**config.mk**
```make
export PLATFORM = asap7
export DESIGN_NAME = wb_arbiter4_flat
export DESIGN_NICKNAME = d
export VERILOG_FILES = /design/src/rtl/wb_arbiter4_if.sv /design/src/rtl/wb_arbiter4.sv /design/src/flat_wrapper.sv
export SDC_FILE = /design/constraint.sdc
export NUM_CORES = 1
export LEC_CHECK = 0
export BUFFER_PORTS_ARGS = -buffer_cell BUFx2_ASAP7_75t_R
export CAP_MARGIN = 10
export CORE_MARGIN = 1.2
export CORE_UTILIZATION = 43
export CORNER = WC
export DETAILED_ROUTE_END_ITERATION = 16
export GPL_TIMING_DRIVEN = 0
export PLACE_DENSITY_LB_ADDON = 0.15
export SYNTH_ARGS = -nofsm -noshare
export SYNTH_HDL_FRONTEND = slang
export SYNTH_SLANG_ARGS = --single-unit
```
**constraint.sdc**
```tcl
# times in ps, capacitances in fF
create_clock -name sys_clk -period 1150 [get_ports sys_clk]
set_clock_uncertainty 20 [all_clocks]
set_input_delay 230 -clock sys_clk [delete_from_list [all_inputs] [get_ports sys_clk]]
set_output_delay 230 -clock sys_clk [all_outputs]
set_load 1 [all_outputs]
```
**src/rtl/wb_arbiter4_if.sv**
```systemverilog
// ----------------------------------------------------------------------------
// wb_arbiter4_if
//
// Signal bundle for a 4-master / 1-slave Wishbone arbiter.
//
// Master side (packed per master, master i in slice i):
//   m_cyc[4], m_stb[4], m_we[4]   cycle request, strobe, write enable
//   m_adr[120]                     word address, master i at [30i+29:30i]
//   m_dat_w[128]                   write data,   master i at [32i+31:32i]
//   m_sel[16]                      byte selects, master i at [4i+3:4i]
//   m_dat_r[32]                    read data, broadcast to every master
//   m_ack[4], m_err[4]             per-master acknowledge / timeout error
// Slave side (shared):
//   s_cyc, s_stb, s_we, s_adr[30], s_dat_w[32], s_sel[4]   request
//   s_dat_r[32], s_ack                                       response
// Arbitration status:
//   grant[4]                       registered one-hot owner, 0 when idle
//
// Modports: arbiter (the wb_arbiter4 view), master (the requesting side),
// slave (the shared target).
// ----------------------------------------------------------------------------
interface wb_arbiter4_if;
  logic [3:0]   m_cyc;
  logic [3:0]   m_stb;
  logic [3:0]   m_we;
  logic [119:0] m_adr;
  logic [127:0] m_dat_w;
  logic [15:0]  m_sel;
  logic [31:0]  m_dat_r;
  logic [3:0]   m_ack;
  logic [3:0]   m_err;

  logic         s_cyc;
  logic         s_stb;
  logic         s_we;
  logic [29:0]  s_adr;
  logic [31:0]  s_dat_w;
  logic [3:0]   s_sel;
  logic [31:0]  s_dat_r;
  logic         s_ack;

  logic [3:0]   grant;

  modport arbiter (
    input  m_cyc, m_stb, m_we, m_adr, m_dat_w, m_sel,
    output m_dat_r, m_ack, m_err,
    output s_cyc, s_stb, s_we, s_adr, s_dat_w, s_sel,
    input  s_dat_r, s_ack,
    output grant
  );

  modport master (
    output m_cyc, m_stb, m_we, m_adr, m_dat_w, m_sel,
    input  m_dat_r, m_ack, m_err, grant
  );

  modport slave (
    input  s_cyc, s_stb, s_we, s_adr, s_dat_w, s_sel,
    output s_dat_r, s_ack
  );
endinterface

```
**src/rtl/wb_arbiter4.sv**
```systemverilog
// ----------------------------------------------------------------------------
// wb_arbiter4
//
// Round-robin arbiter letting four Wishbone masters share one slave.
// An owner keeps the bus for as long as it holds m_cyc (no preemption).
// A beat that waits TIMEOUT cycles without s_ack is aborted: the owner gets a
// one-cycle m_err pulse while the slave sees s_cyc low for that cycle.
//
// Parameters:
//   TIMEOUT   wait cycles allowed before abort (1..1023)
// Ports:
//   sys_clk   system clock, rising edge
//   sys_rst_n asynchronous active-low reset
//   bus       wb_arbiter4_if.arbiter, all master/slave bus signals + grant
// ----------------------------------------------------------------------------
module wb_arbiter4 #(
  parameter int TIMEOUT = 255
) (
  input  logic            sys_clk,
  input  logic            sys_rst_n,
  wb_arbiter4_if.arbiter  bus
);

  typedef enum logic [1:0] {
    IDLE  = 2'd0,
    BUSY  = 2'd1,
    ABORT = 2'd2
  } state_e;

  // Last counter value at which a stalled beat is still allowed to wait.
  localparam logic [9:0] WAIT_LAST = 10'(TIMEOUT - 1);

  state_e      state_q;
  logic [3:0]  grant_q;
  logic [1:0]  owner_q;     // binary index of the current owner
  logic [1:0]  last_q;      // index granted most recently
  logic [9:0]  wait_q;
  logic [1:0]  next_owner_d;
  logic        any_req;

  // Round-robin search starting at last_q+1; k = 4 wraps back to last_q
  // itself so a lone repeat requester is still found.
  // NOTE: every signal assigned in an always_comb gets a default first,
  // otherwise the untaken paths infer latches.
  always_comb begin
    next_owner_d = last_q;
    any_req      = 1'b0;
    for (int k = 1; k <= 4; k++) begin
      if (!any_req && bus.m_cyc[2'(last_q + 2'(k))]) begin
        next_owner_d = 2'(last_q + 2'(k));
        any_req      = 1'b1;
      end
    end
  end

  // Slave request mux and per-master responses. Everything is forced to
  // zero outside BUSY, so an async reset drops the bus without a clock.
  always_comb begin
    bus.s_cyc   = 1'b0;
    bus.s_stb   = 1'b0;
    bus.s_we    = 1'b0;
    bus.s_adr   = '0;
    bus.s_dat_w = '0;
    bus.s_sel   = '0;
    bus.m_ack   = '0;
    bus.m_err   = '0;
    if (state_q == BUSY) begin
      for (int i = 0; i < 4; i++) begin
        if (owner_q == 2'(i)) begin
          bus.s_cyc   = bus.m_cyc[i];
          bus.s_stb   = bus.m_stb[i];
          bus.s_we    = bus.m_we[i];
          bus.s_adr   = bus.m_adr[30*i +: 30];
          bus.s_dat_w = bus.m_dat_w[32*i +: 32];
          bus.s_sel   = bus.m_sel[4*i +: 4];
          // An ack without a live strobe is not a beat; drop it.
          bus.m_ack[i] = bus.m_cyc[i] & bus.m_stb[i] & bus.s_ack;
        end
      end
    end else if (state_q == ABORT) begin
      bus.m_err = grant_q;
    end
  end

  assign bus.m_dat_r = bus.s_dat_r;
  assign bus.grant   = grant_q;

  // NOTE: state registers use non-blocking assignments so every flop samples
  // the pre-edge values, independent of statement order.
  always_ff @(posedge sys_clk or negedge sys_rst_n) begin
    if (!sys_rst_n) begin
      state_q <= IDLE;
      grant_q <= '0;
      owner_q <= '0;
      last_q  <= 2'd3;
      wait_q  <= '0;
    end else begin
      case (state_q)
        IDLE: begin
          wait_q <= '0;
          if (any_req) begin
            state_q <= BUSY;
            grant_q <= 4'b0001 << next_owner_d;
            owner_q <= next_owner_d;
            last_q  <= next_owner_d;
          end
        end

        BUSY: begin
          if (!bus.m_cyc[owner_q]) begin
            state_q <= IDLE;
            grant_q <= '0;
            wait_q  <= '0;
          end else if (bus.m_stb[owner_q] && !bus.s_ack) begin
            // Stalled beat; a simultaneous ack takes the else branch and
            // therefore beats the timeout.
            if (wait_q == WAIT_LAST) begin
              state_q <= ABORT;
              wait_q  <= '0;
            end else begin
              wait_q <= wait_q + 10'd1;
            end
          end else begin
            wait_q <= '0;
          end
        end

        ABORT: begin
          wait_q <= '0;
          if (bus.m_cyc[owner_q]) begin
            state_q <= BUSY;
          end else begin
            state_q <= IDLE;
            grant_q <= '0;
          end
        end

        default: begin
          state_q <= IDLE;
          grant_q <= '0;
          wait_q  <= '0;
        end
      endcase
    end
  end

endmodule

```
**src/flat_wrapper.sv**
```systemverilog
// flat-port wrapper written by rule: the top's interface ports become plain ports
module wb_arbiter4_flat 
#(
  parameter int TIMEOUT = 255
)
  (sys_clk, sys_rst_n, bus_m_cyc, bus_m_stb, bus_m_we, bus_m_adr, bus_m_dat_w, bus_m_sel, bus_m_dat_r, bus_m_ack, bus_m_err, bus_s_cyc, bus_s_stb, bus_s_we, bus_s_adr, bus_s_dat_w, bus_s_sel, bus_s_dat_r, bus_s_ack, bus_grant);
  wb_arbiter4_if bus_i ();
  input  logic sys_clk;
  input  logic sys_rst_n;
  input wire logic [$bits(bus_i.m_cyc)-1:0] bus_m_cyc;
  input wire logic [$bits(bus_i.m_stb)-1:0] bus_m_stb;
  input wire logic [$bits(bus_i.m_we)-1:0] bus_m_we;
  input wire logic [$bits(bus_i.m_adr)-1:0] bus_m_adr;
  input wire logic [$bits(bus_i.m_dat_w)-1:0] bus_m_dat_w;
  input wire logic [$bits(bus_i.m_sel)-1:0] bus_m_sel;
  output wire logic [$bits(bus_i.m_dat_r)-1:0] bus_m_dat_r;
  output wire logic [$bits(bus_i.m_ack)-1:0] bus_m_ack;
  output wire logic [$bits(bus_i.m_err)-1:0] bus_m_err;
  output wire logic [$bits(bus_i.s_cyc)-1:0] bus_s_cyc;
  output wire logic [$bits(bus_i.s_stb)-1:0] bus_s_stb;
  output wire logic [$bits(bus_i.s_we)-1:0] bus_s_we;
  output wire logic [$bits(bus_i.s_adr)-1:0] bus_s_adr;
  output wire logic [$bits(bus_i.s_dat_w)-1:0] bus_s_dat_w;
  output wire logic [$bits(bus_i.s_sel)-1:0] bus_s_sel;
  input wire logic [$bits(bus_i.s_dat_r)-1:0] bus_s_dat_r;
  input wire logic [$bits(bus_i.s_ack)-1:0] bus_s_ack;
  output wire logic [$bits(bus_i.grant)-1:0] bus_grant;
  assign bus_i.m_cyc = bus_m_cyc;
  assign bus_i.m_stb = bus_m_stb;
  assign bus_i.m_we = bus_m_we;
  assign bus_i.m_adr = bus_m_adr;
  assign bus_i.m_dat_w = bus_m_dat_w;
  assign bus_i.m_sel = bus_m_sel;
  assign bus_m_dat_r = bus_i.m_dat_r;
  assign bus_m_ack = bus_i.m_ack;
  assign bus_m_err = bus_i.m_err;
  assign bus_s_cyc = bus_i.s_cyc;
  assign bus_s_stb = bus_i.s_stb;
  assign bus_s_we = bus_i.s_we;
  assign bus_s_adr = bus_i.s_adr;
  assign bus_s_dat_w = bus_i.s_dat_w;
  assign bus_s_sel = bus_i.s_sel;
  assign bus_i.s_dat_r = bus_s_dat_r;
  assign bus_i.s_ack = bus_s_ack;
  assign bus_grant = bus_i.grant;
  wb_arbiter4 #(.TIMEOUT(TIMEOUT)) u_core (.sys_clk(sys_clk), .sys_rst_n(sys_rst_n), .bus(bus_i));
endmodule
```
==> metrics, run 1 <==
status=completed; Vias/cell=6.28; CP Cell Sequence=BUFx6f, BUFx4f, BUFx3, BUFx3, AND2x2, AO21x1, OA211x2, BUFx2, BUFx2; Post-CTS Setup Bufs=0; first-pass GRT wire length=3.82 mm; Die Wd=15.1 µm; Slew headroom=56.6%; Inst Count DP=1196; Clock transition at path regs=36 ps; Yosys cell types=34; max-slew violation count=0; Synth Flop Type=DFFASRHQNx1; WL/cell=2.19 µm; Die Ht=15.1 µm; maximum VDD drop=1.13 mV; Final nets=1420; Bufs on Longest Clock Path=2; maxcap violations=0; Buffers on Ports=389; YS warnings=1; Commonest cells post-synth=AND2x2, BUFx2, AO21x1; Hold Crit Class=flop to flop; root buf cell=BUFx4; # fillers=983; Setup TNS=0 ps; residual DRC count=0; post-synth top area cell=AND2x2; ant diodes=0; min cycle time layout=776 ps; Cells after Synth=696; Lkg Pwr=1300 nW; max incr delay on CP=97 ps; H-tree lvl count=1; CP max-delay cell=DFFASRHQNx1; Starting Density=44.0%; First DRT Iteration DRCs=172; Synth Cell Area=68.8 µm²; CTS Hold Buffers Added=0; post-synthesis register bit count=20; Crit Path Category=flop to output port; final hold slack=60.8 ps; core area=156 µm²; final setup fails=0; gr usage total=13.3%; vias in the first global route=7197; Ports=424; top cell type's share of synthesized area=18.6%; critical path endpoint category=output port; die area=227 µm²; GPL Wtd Cong=0.590; highest clock rate=1.29 GHz; WL final=2.62 mm; fin crit share=67.4%; worst-skew pair later-pin latency=75 ps; area grow syn2layout=46.9%; crit-path max FO=10; synth top area cells=AND2x2, AO21x1, BUFx2; arrival time worst endpoint=526 ps; post-CTS sizing=0; Async SR Flop Fraction=100%; Syn Area/Cell=0.0989 µm²; share of cells above drive strength 1=77.5%; Layout Cells excl Fill=1200; Critical Path Source Type=flop; CTS tree=done; part of the Yosys area used for sequential elements=11.0%; Worst EP required=900 ps; cell row count=46; RSZ-0062 raised after global routing=no; pwr dens=4160 nW/µm²; total grt overflow=0; most frequent cell after synthesis=AND2x2; Vias=7539; hpwl dp=2.29 mm; pin count of the biggest net entering global routing=21; CTS sink count=20; Inserted Clock Buffers=3; Final ANT Viol Nets=0; slew at the pin with the worst max-slew slack=139 ps; drt pass-1 iters=5; Fin. Hold Viols=0
[cells by family after synthesis]
kind of cell,count (synthesis),synth area share [%]
flip-flops,20,11.0
XOR/XNOR,3,0.720
buffers and inverters,176,18.8
AND/OR/NAND/NOR,273,36.8
other,1,0.0635
AO/OA/AOI/OAI,223,32.6
[placed cells by master (no fill, tap or decap), drive strengths merged, types with 2 or more instances in the layout]
master	synthesis	routed
AND2	149	149
AND3	17	17
AND4	4	4
AND5	2	2
AO21	136	136
AO211	2	2
AOI21	3	3
BUF	159	551
DFFASRHQN	20	20
INV	17	18
NAND2	14	14
NOR2	3	3
OA21	3	3
OA211	69	69
OAI21	7	7
OR2	70	70
OR3	5	5
OR4	7	7
TIEHI	1	20
XOR2	2	2
[layer usage]
metal / share of wire [%] / GRT usage (%) / wire length [µm]
M2: 32 / 24.8 / 829
M3: 40 / 23.7 / 1050
M4: 17 / 8.81 / 435
M5: 12 / 8.80 / 305
M6: 0 / 0 / 0
M7: 0 / 0 / 0
[final timing paths]
path	startpoint	slack (ps)	cells after the start	to
max	u_core.owner_q[0]	374	9	bus_s_adr[16]
min	u_core.bus.grant[3]	61	1	u_core.bus.grant[3]
max reg2reg	u_core.owner_q[1]	680	8	u_core.wait_q[2]
min reg2reg	u_core.bus.grant[3]	61	1	u_core.bus.grant[3]
max in group asynchronous	sys_rst_n	892	1	u_core.last_q[0]
min in group asynchronous	sys_rst_n	148	1	u_core.owner_q[1]
[critical path, delay by kind of cell (launching register included)]
kind            cells  cell delay, ps
flops               1              97
buf+inv             6             231
compound gates      2              81
simple gates        1              37
[through the flow]
step / setup slack, ps / util [%] / power (mW) / instance area (µm²)
floorplan: 499 / - / 0.317 / 69.7
detailed placement: 435 / 64.4 / 0.413 / 101
global route: 360 / 64.7 / 0.440 / 101
global placement: 436 / 64.4 / 0.411 / 101
finish: 374 / 64.7 / 0.420 / 101
CTS: 375 / 64.7 / 0.422 / 101
[power by group]
group	switching [mW]	internal [mW]	leakage (nW)	total, mW
Clock	0.00533	0.00399	6.01	0.00932
Combinational	0.156	0.234	1250	0.391
Sequential	0.00259	0.0177	40.2	0.0203
Total	0.164	0.255	1300	0.420
[state kept, by name, summed over array words and instances (netlist names)]
signal,count
u_core.wait_q,10
u_core.bus.grant,4
u_core.last_q,2
u_core.owner_q,2
u_core.state_q,2
[cell type report]
class / count / area (µm²) / share of cell area (%)
flip-flops and latches: 20 / 7.58 / 7.50
inverters: 17 / 0.787 / 0.779
tie cells: 20 / 0.875 / 0.865
plain buffers: 159 / 12.2 / 12.0
multi-input cells: 499 / 48.2 / 47.7
well taps: 92 / 2.68 / 2.65
clock buffers: 3 / 0.306 / 0.303
repair buffers: 389 / 28.4 / 28.1
clock inverters: 1 / 0.0729 / 0.0721
Note: power is estimated with default switching activity, not from simulation.
==> run 2, diff against run 1 <==
--- a/config.mk
+++ b/config.mk
@@ -5,12 +5,13 @@
 export SDC_FILE = /design/constraint.sdc
 export NUM_CORES = 1
 export LEC_CHECK = 0
+export ABC_AREA = 1
 export BUFFER_PORTS_ARGS = -buffer_cell BUFx2_ASAP7_75t_R
 export CAP_MARGIN = 10
-export CORE_MARGIN = 1.2
-export CORE_UTILIZATION = 43
+export CORE_AREA = 1.2 1.2 13.3 13.5
 export CORNER = WC
 export DETAILED_ROUTE_END_ITERATION = 16
+export DIE_AREA = 0 0 14.5 14.7
 export GPL_TIMING_DRIVEN = 0
 export PLACE_DENSITY_LB_ADDON = 0.15
 export SYNTH_ARGS = -nofsm -noshare
==> constraint.sdc (replaced) <==
# times in ps, capacitances in fF
create_clock -name sys_clk -period 800 [get_ports sys_clk]
set_clock_uncertainty 20 [all_clocks]
set_input_delay 160 -clock sys_clk [delete_from_list [all_inputs] [get_ports sys_clk]]
set_output_delay 160 -clock sys_clk [all_outputs]
set_load 1 [all_outputs]
==> run 2 against run 1 <==
Against the previous run: synthesized area fell by 24%; setup slack worse by 290 ps; design area is 16% lower; largest cell class unchanged; combinational power shrank 6.4%; first-iteration DRC count down 36%.
==> metrics, run 2 <==
RSZ-0062 raised after global routing=no; M3 routed WL=1.01 mm (-3.8%); Crit Path Category=flop to output port; die area=213 µm² (-5.9%); CTS sink count=20 (unchanged); YS warnings=1 (unchanged); Synth Cell Area=52.5 µm² (-24%); Vias/cell=7.06 (+12%); highest clock rate=1.39 GHz; Fin. Hold Viols=0 (unchanged); post-synth top area cell=AO22x1; maximum VDD drop=1.39 mV (+23%); synth top area cells=AO22x1, DFFASRHQNx1, OA21x2; Setup TNS=0 ps (unchanged); Async SR Flop Fraction=100% (unchanged); root buf cell=BUFx4; Ports=424 (unchanged); WL M4=381 µm (-12%); max incr delay on CP=137 ps (+40 ps); worst-skew pair later-pin latency=76 ps (about the same); vias in the first global route=6545 (-9.1%); commonest non-fill, non-tap cell in the layout=BUFx2; CP top delay family=buffers and inverters; arrival time worst endpoint=539 ps (+13 ps); total grt overflow=0 (unchanged); crit-path max FO=10 (unchanged); RR Endpoint=u_core.bus.grant[2]; Commonest cells post-synth=AO22x1, BUFx2, OA21x2; Yosys cell types=27 (-21%); r2r setup slk=332 ps (-348 ps); cell row count=45 (-2.2%); CP Buf/Inv Count=4 (-2); pin count of the biggest net entering global routing=21 (unchanged); FF-to-FF Start=u_core.last_q[0]; pwr dens=4850 nW/µm² (+17%); CTS tree=done; gr usage total=13.4% (+0.13 points); Starting Density=35.9% (-8.2 points); Buffers on Ports=391 (+0.51%); Post-CTS Setup Bufs=0 (unchanged); Largest register FFs=10 (unchanged); r2r worst-path depth=9 (+1); Die Wd=14.5 µm (-3.7%); WL/cell=2.63 µm (+20%); Critical Path Source Type=flop; slew at the pin with the worst max-slew slack=140 ps (+0.971 ps); Cells after Synth=452 (-35%); ant diodes=0 (unchanged); most frequent cell after synthesis=AO22x1; post-synthesis register bit count=20 (unchanged); most frequent cells in the layout=BUFx2, AO22x1, OA21x2; Core Util, Final=58.0% (-6.6 points); core area=146 µm² (-6.4%); Bufs on Longest Clock Path=2 (unchanged); Lkg Pwr=969 nW (-25%); top cell type's share of synthesized area=33.5% (+15 points); Final nets=1178 (-17%); max-slew violation count=0 (unchanged); CP Depth=7 (-2); status=completed; min cycle time layout=719 ps; Final ANT Viol Nets=0 (unchanged); post-CTS sizing=0 (unchanged); CTS Hold Buffers Added=0 (unchanged); maxcap violations=0 (unchanged); Vias=6753 (-10%); Clock transition at path regs=36 ps (about the same); area grow syn2layout=61.8%; Hold Crit Class=input pin to asynchronous set/reset pin; dpl ws=174 ps (-261 ps); final setup fails=0 (unchanged); Inserted Clock Buffers=3 (unchanged); part of the Yosys area used for sequential elements=14.4% (+3.4 points); DR top layer=M5; CP max-delay cell=DFFASRHQNx1; Synth Flop Type=DFFASRHQNx1; CP Cell Sequence=INVx1, NOR2x1, BUFx2, BUFx2, AO22x1, OA21x2, BUFx2; Slew headroom=56.3% (-0.30 points); critical path endpoint category=output port; First DRT Iteration DRCs=110 (-36%); first-pass GRT wire length=3.60 mm (-5.8%); share of cells above drive strength 1=64.5% (-13 points); residual DRC count=0 (unchanged); drt pass-1 iters=3 (-2); M2 Wirelength=796 µm (-4.0%); cell mode on critical path=BUFx2; Syn Area/Cell=0.116 µm² (+17%); H-tree lvl count=1 (unchanged); hpwl dp=2.19 mm (-4.3%); fin crit share=89.9%; Die Ht=14.7 µm (-2.3%); Worst EP required=620 ps (-280 ps); GPL Wtd Cong=0.655 (+11%); largest register by flop count=u_core.wait_q; Final Worst Setup Slack=81.1 ps (-293 ps); WL final=2.51 mm (-4.3%)
## run 2: cell count changes in the layout (fill, tap and decap cells not counted), sizes merged, moves of 12 or more
cell / delta
AND2: -142
AO21: -131
AO22: +134
BUF: -87
INV: +14
NAND2: +12
NOR2: +24
OA21: +64
OA211: -69
OR2: -65
## run 2: area by class of cell
type / instances / area [µm²]
buffer: 69 / 5.18
clock buffer: 4 / 0.481
fill: 845 / 61.4
inverter: 32 / 1.44
multi-input combinational: 330 / 38.2
sequential: 20 / 7.58
tap: 90 / 2.62
tie: 20 / 0.875
timing repair buffer: 391 / 28.5
## run 2: kinds of logic (layout without fill, tap and decap cells)
kind of cell | after synthesis | in the layout | share of synthesized area (%)
other | 1 | 20 | 0.0834
AO/OA/AOI/OAI | 236 | 236 | 54.4
buffers and inverters | 101 | 496 | 12.6
AND/OR/NAND/NOR | 86 | 86 | 16.0
flip-flops | 20 | 20 | 14.4
XOR/XNOR | 8 | 8 | 2.45
## run 2: worst max-delay path by stage
| stage | start | endpoint | slack [ps] |
|---|---|---|---|
| after floorplan | u_core.owner_q[1] | bus_s_dat_w[10] | 259 |
| after global placement | u_core.owner_q[1] | bus_s_dat_w[5] | 179 |
| after detailed placement | u_core.owner_q[1] | bus_s_dat_w[5] | 174 |
| after CTS | u_core.owner_q[1] | bus_s_dat_w[5] | 88 |
| after global routing | u_core.owner_q[1] | bus_s_dat_w[5] | 67 |
| final | u_core.owner_q[1] | bus_s_dat_w[5] | 81 |
## run 2: per-stage QoR
step	std cells	hold slack [ps]	area [µm²]	total power [mW]
after floorplan	471	80.8	53.3	0.286
after global placement	952	85.0	84.4	0.391
after detailed placement	952	85.4	84.4	0.395
after CTS	956	79.9	84.9	0.412
after global routing	956	80.2	84.9	0.432
final	956	77.7	84.9	0.412
## run 2: worst reg2reg max path: stages, from the launching register on
cell and delay, ps:
DFFASRHQNx1 125, INVx2 56, NAND2x1 25, AOI21x1 33, NOR2x1 37, NAND2x1 36
AOI21x1 32, INVx1 28, NAND3x1 26, OAI21x1 25
## run 2: power by group
part / total [mW] / internal, mW / switching, mW
Clock: 0.0160 / 0.00858 / 0.00743
Combinational: 0.366 / 0.184 / 0.182
Sequential: 0.0297 / 0.0235 / 0.00614
Total: 0.412 / 0.216 / 0.195
## run 2: metal layers
metal / up-vias / GRT usage [%]
M1: 2461 / -
M6: 0 / 0
M5: 0 / 8.48
M7: - / 0
M4: 282 / 6.80
M2: 3294 / 26.9
M3: 716 / 24.2
==> run 3, diff against run 2 <==
--- a/config.mk
+++ b/config.mk
@@ -8,10 +8,11 @@
 export ABC_AREA = 1
 export BUFFER_PORTS_ARGS = -buffer_cell BUFx2_ASAP7_75t_R
 export CAP_MARGIN = 10
-export CORE_AREA = 1.2 1.2 13.3 13.5
+export CORE_ASPECT_RATIO = 0.5
+export CORE_MARGIN = 1.2
+export CORE_UTILIZATION = 39
 export CORNER = WC
 export DETAILED_ROUTE_END_ITERATION = 16
-export DIE_AREA = 0 0 14.5 14.7
 export GPL_TIMING_DRIVEN = 0
 export PLACE_DENSITY_LB_ADDON = 0.15
 export SYNTH_ARGS = -nofsm -noshare
==> run 3 against run 2 <==
Against the previous run: via count is 3.8% lower; flip-flop and latch count stayed put; non-clock buffer count stayed put; highest routed layer unchanged; hold slack better by 1.0 ps; global-route usage is 0.18 points higher; first-iteration DRC count is 24% lower; clock power is 3% lower; setup slack better by 19 ps; critical path depth stayed put.
==> metrics, run 3 (same netlist as run 2, synthesis figures left out) <==
slew at the pin with the worst max-slew slack=150 ps (+9.61 ps); min cycle time layout=700 ps (-18.7 ps); Largest register FFs=10 (unchanged); WL M4=403 µm (+5.8%); fin area=84.0 µm² (-1.1%); dpl ws=187 ps (+12.7 ps); pin count of the biggest net entering global routing=21 (unchanged); critical path endpoint category=output port; Die Ht=10.6 µm (-28%); Starting Density=41.0% (+5.1 points); Inst Count DP=920 (-3.4%); status=completed; cell row count=29 (-36%); arrival time worst endpoint=520 ps (-19 ps); Bufs on Longest Clock Path=2 (unchanged); max incr delay on CP=139 ps (+3 ps); Worst EP required=620 ps (about the same); Vias/cell=7.03 (-0.47%); Die Wd=18.8 µm (+30%); RR Endpoint=u_core.bus.grant[0]; Fin. Hold Viols=0 (unchanged); Vias=6496 (-3.8%); area grow syn2layout=60.0%; Post-CTS Setup Bufs=0 (unchanged); die area=199 µm² (-6.5%); ant diodes=0 (unchanged); share of cells above drive strength 1=64.5% (unchanged); Final nets=1178 (unchanged); Placed Instance Area=83.5 µm² (-1.1%); H-tree lvl count=1 (unchanged); Tot Pwr=0.407 mW (-1.3%); Lkg Pwr=969 nW (unchanged); post-CTS sizing=0 (unchanged); maximum VDD drop=2.08 mV (+49%); commonest non-fill, non-tap cell in the layout=BUFx2; first-pass GRT wire length=3.42 mm (-5.1%); Crit Path Category=flop to output port; highest clock rate=1.43 GHz (+2.7%); CTS Hold Buffers Added=0 (unchanged); CTS sink count=20 (unchanged); r2r worst-path depth=9 (unchanged); CP Buf/Inv Count=4 (unchanged); Critical Path Source Type=flop; Slew headroom=53.3% (-3.0 points); Hold Crit Class=input pin to asynchronous set/reset pin; Inserted Clock Buffers=3 (unchanged); most frequent cells in the layout=BUFx2, AO22x1, OA21x2; cell mode on critical path=BUFx2; max-slew violation count=0 (unchanged); WL/cell=2.58 µm (-1.6%); CP Cell Sequence=INVx1, NOR2x1, BUFx2, BUFx2, AO22x1, OA21x2, BUFx2; root buf cell=BUFx4; drt pass-1 iters=4 (+1); WL final=2.39 mm (-4.9%); Ports=424 (unchanged); Final ANT Viol Nets=0 (unchanged); CP top delay family=buffers and inverters; maxcap violations=0 (unchanged); GPL Wtd Cong=0.643 (-1.8%); FF-to-FF Start=u_core.last_q[0]; M3 routed WL=919 µm (-9.1%); Buffers on Ports=391 (unchanged); r2r setup slk=327 ps (-5 ps); Setup TNS=0 ps (unchanged); gr usage total=13.6% (+0.18 points); hpwl dp=2.09 mm (-4.8%); crit-path max FO=10 (unchanged); pwr dens=4840 nW/µm² (-0.25%); final setup fails=0 (unchanged); Clock transition at path regs=34 ps (-3 ps); RSZ-0062 raised after global routing=no; residual DRC count=0 (unchanged); vias in the first global route=6359 (-2.8%); largest register by flop count=u_core.wait_q; core area=128 µm² (-12%); worst-skew pair later-pin latency=74 ps (about the same); M2 Wirelength=701 µm (-12%); CTS tree=done; First DRT Iteration DRCs=84 (-24%); fin crit share=87.5% (-2.3 points); Layout Cells excl Fill=924 (-3.3%); Final Worst Setup Slack=99.8 ps (+18.7 ps); total grt overflow=0 (unchanged); CP max-delay cell=DFFASRHQNx1
[run 3: cell counts in the layout (fill, tap and decap cells not counted)]
No cell type changed its count.
[run 3: where the power goes]
part,switching (mW),internal [mW]
Combinational,0.177,0.184
Sequential,0.00621,0.0236
Clock,0.00692,0.00857
[run 3: worst max-delay path by stage]
stage / start / endpoint / slack [ps] / depth (start not counted)
after floorplan: u_core.owner_q[1] / bus_s_dat_w[10] / 259 / 6
after detailed placement: u_core.owner_q[1] / bus_s_dat_w[6] / 187 / 7
after CTS: u_core.owner_q[1] / bus_s_dat_w[5] / 101 / 7
final: u_core.owner_q[1] / bus_s_dat_w[26] / 100 / 7
after global placement: u_core.owner_q[1] / bus_s_dat_w[4] / 187 / 7
after global routing: u_core.owner_q[1] / bus_s_dat_w[5] / 76 / 7
[run 3: stage by stage]
step | utilization [%] | hold WS (ps)
5_1_grt | 65.6 | 80.5
4_1_cts | 65.6 | 80.4
6_report | 65.6 | 78.7
3_3_place_gp | 65.2 | 84.5
3_5_place_dp | 65.2 | 86.5
2_1_floorplan | - | 80.8
[run 3: area by class of cell]
type	instances	area, µm²
Multi-Input combinational cell	330	38.2
Timing Repair Buffer	391	28.5
Inverter	32	1.44
Clock buffer	4	0.481
Sequential cell	20	7.58
Buffer	69	5.18
Tap cell	58	1.69
Fill cell	777	44.1
Tie cell	20	0.875
[run 3: layer usage]
layer / global-route usage [%] / up-vias / share of wire (%)
M2: 26.5 / 3027 / 29
M3: 23.7 / 701 / 38
M7: 0 / - / 0
M5: 10.5 / 0 / 15
M4: 7.05 / 307 / 17
M1: - / 2461 / -
M6: 0 / 0 / 0
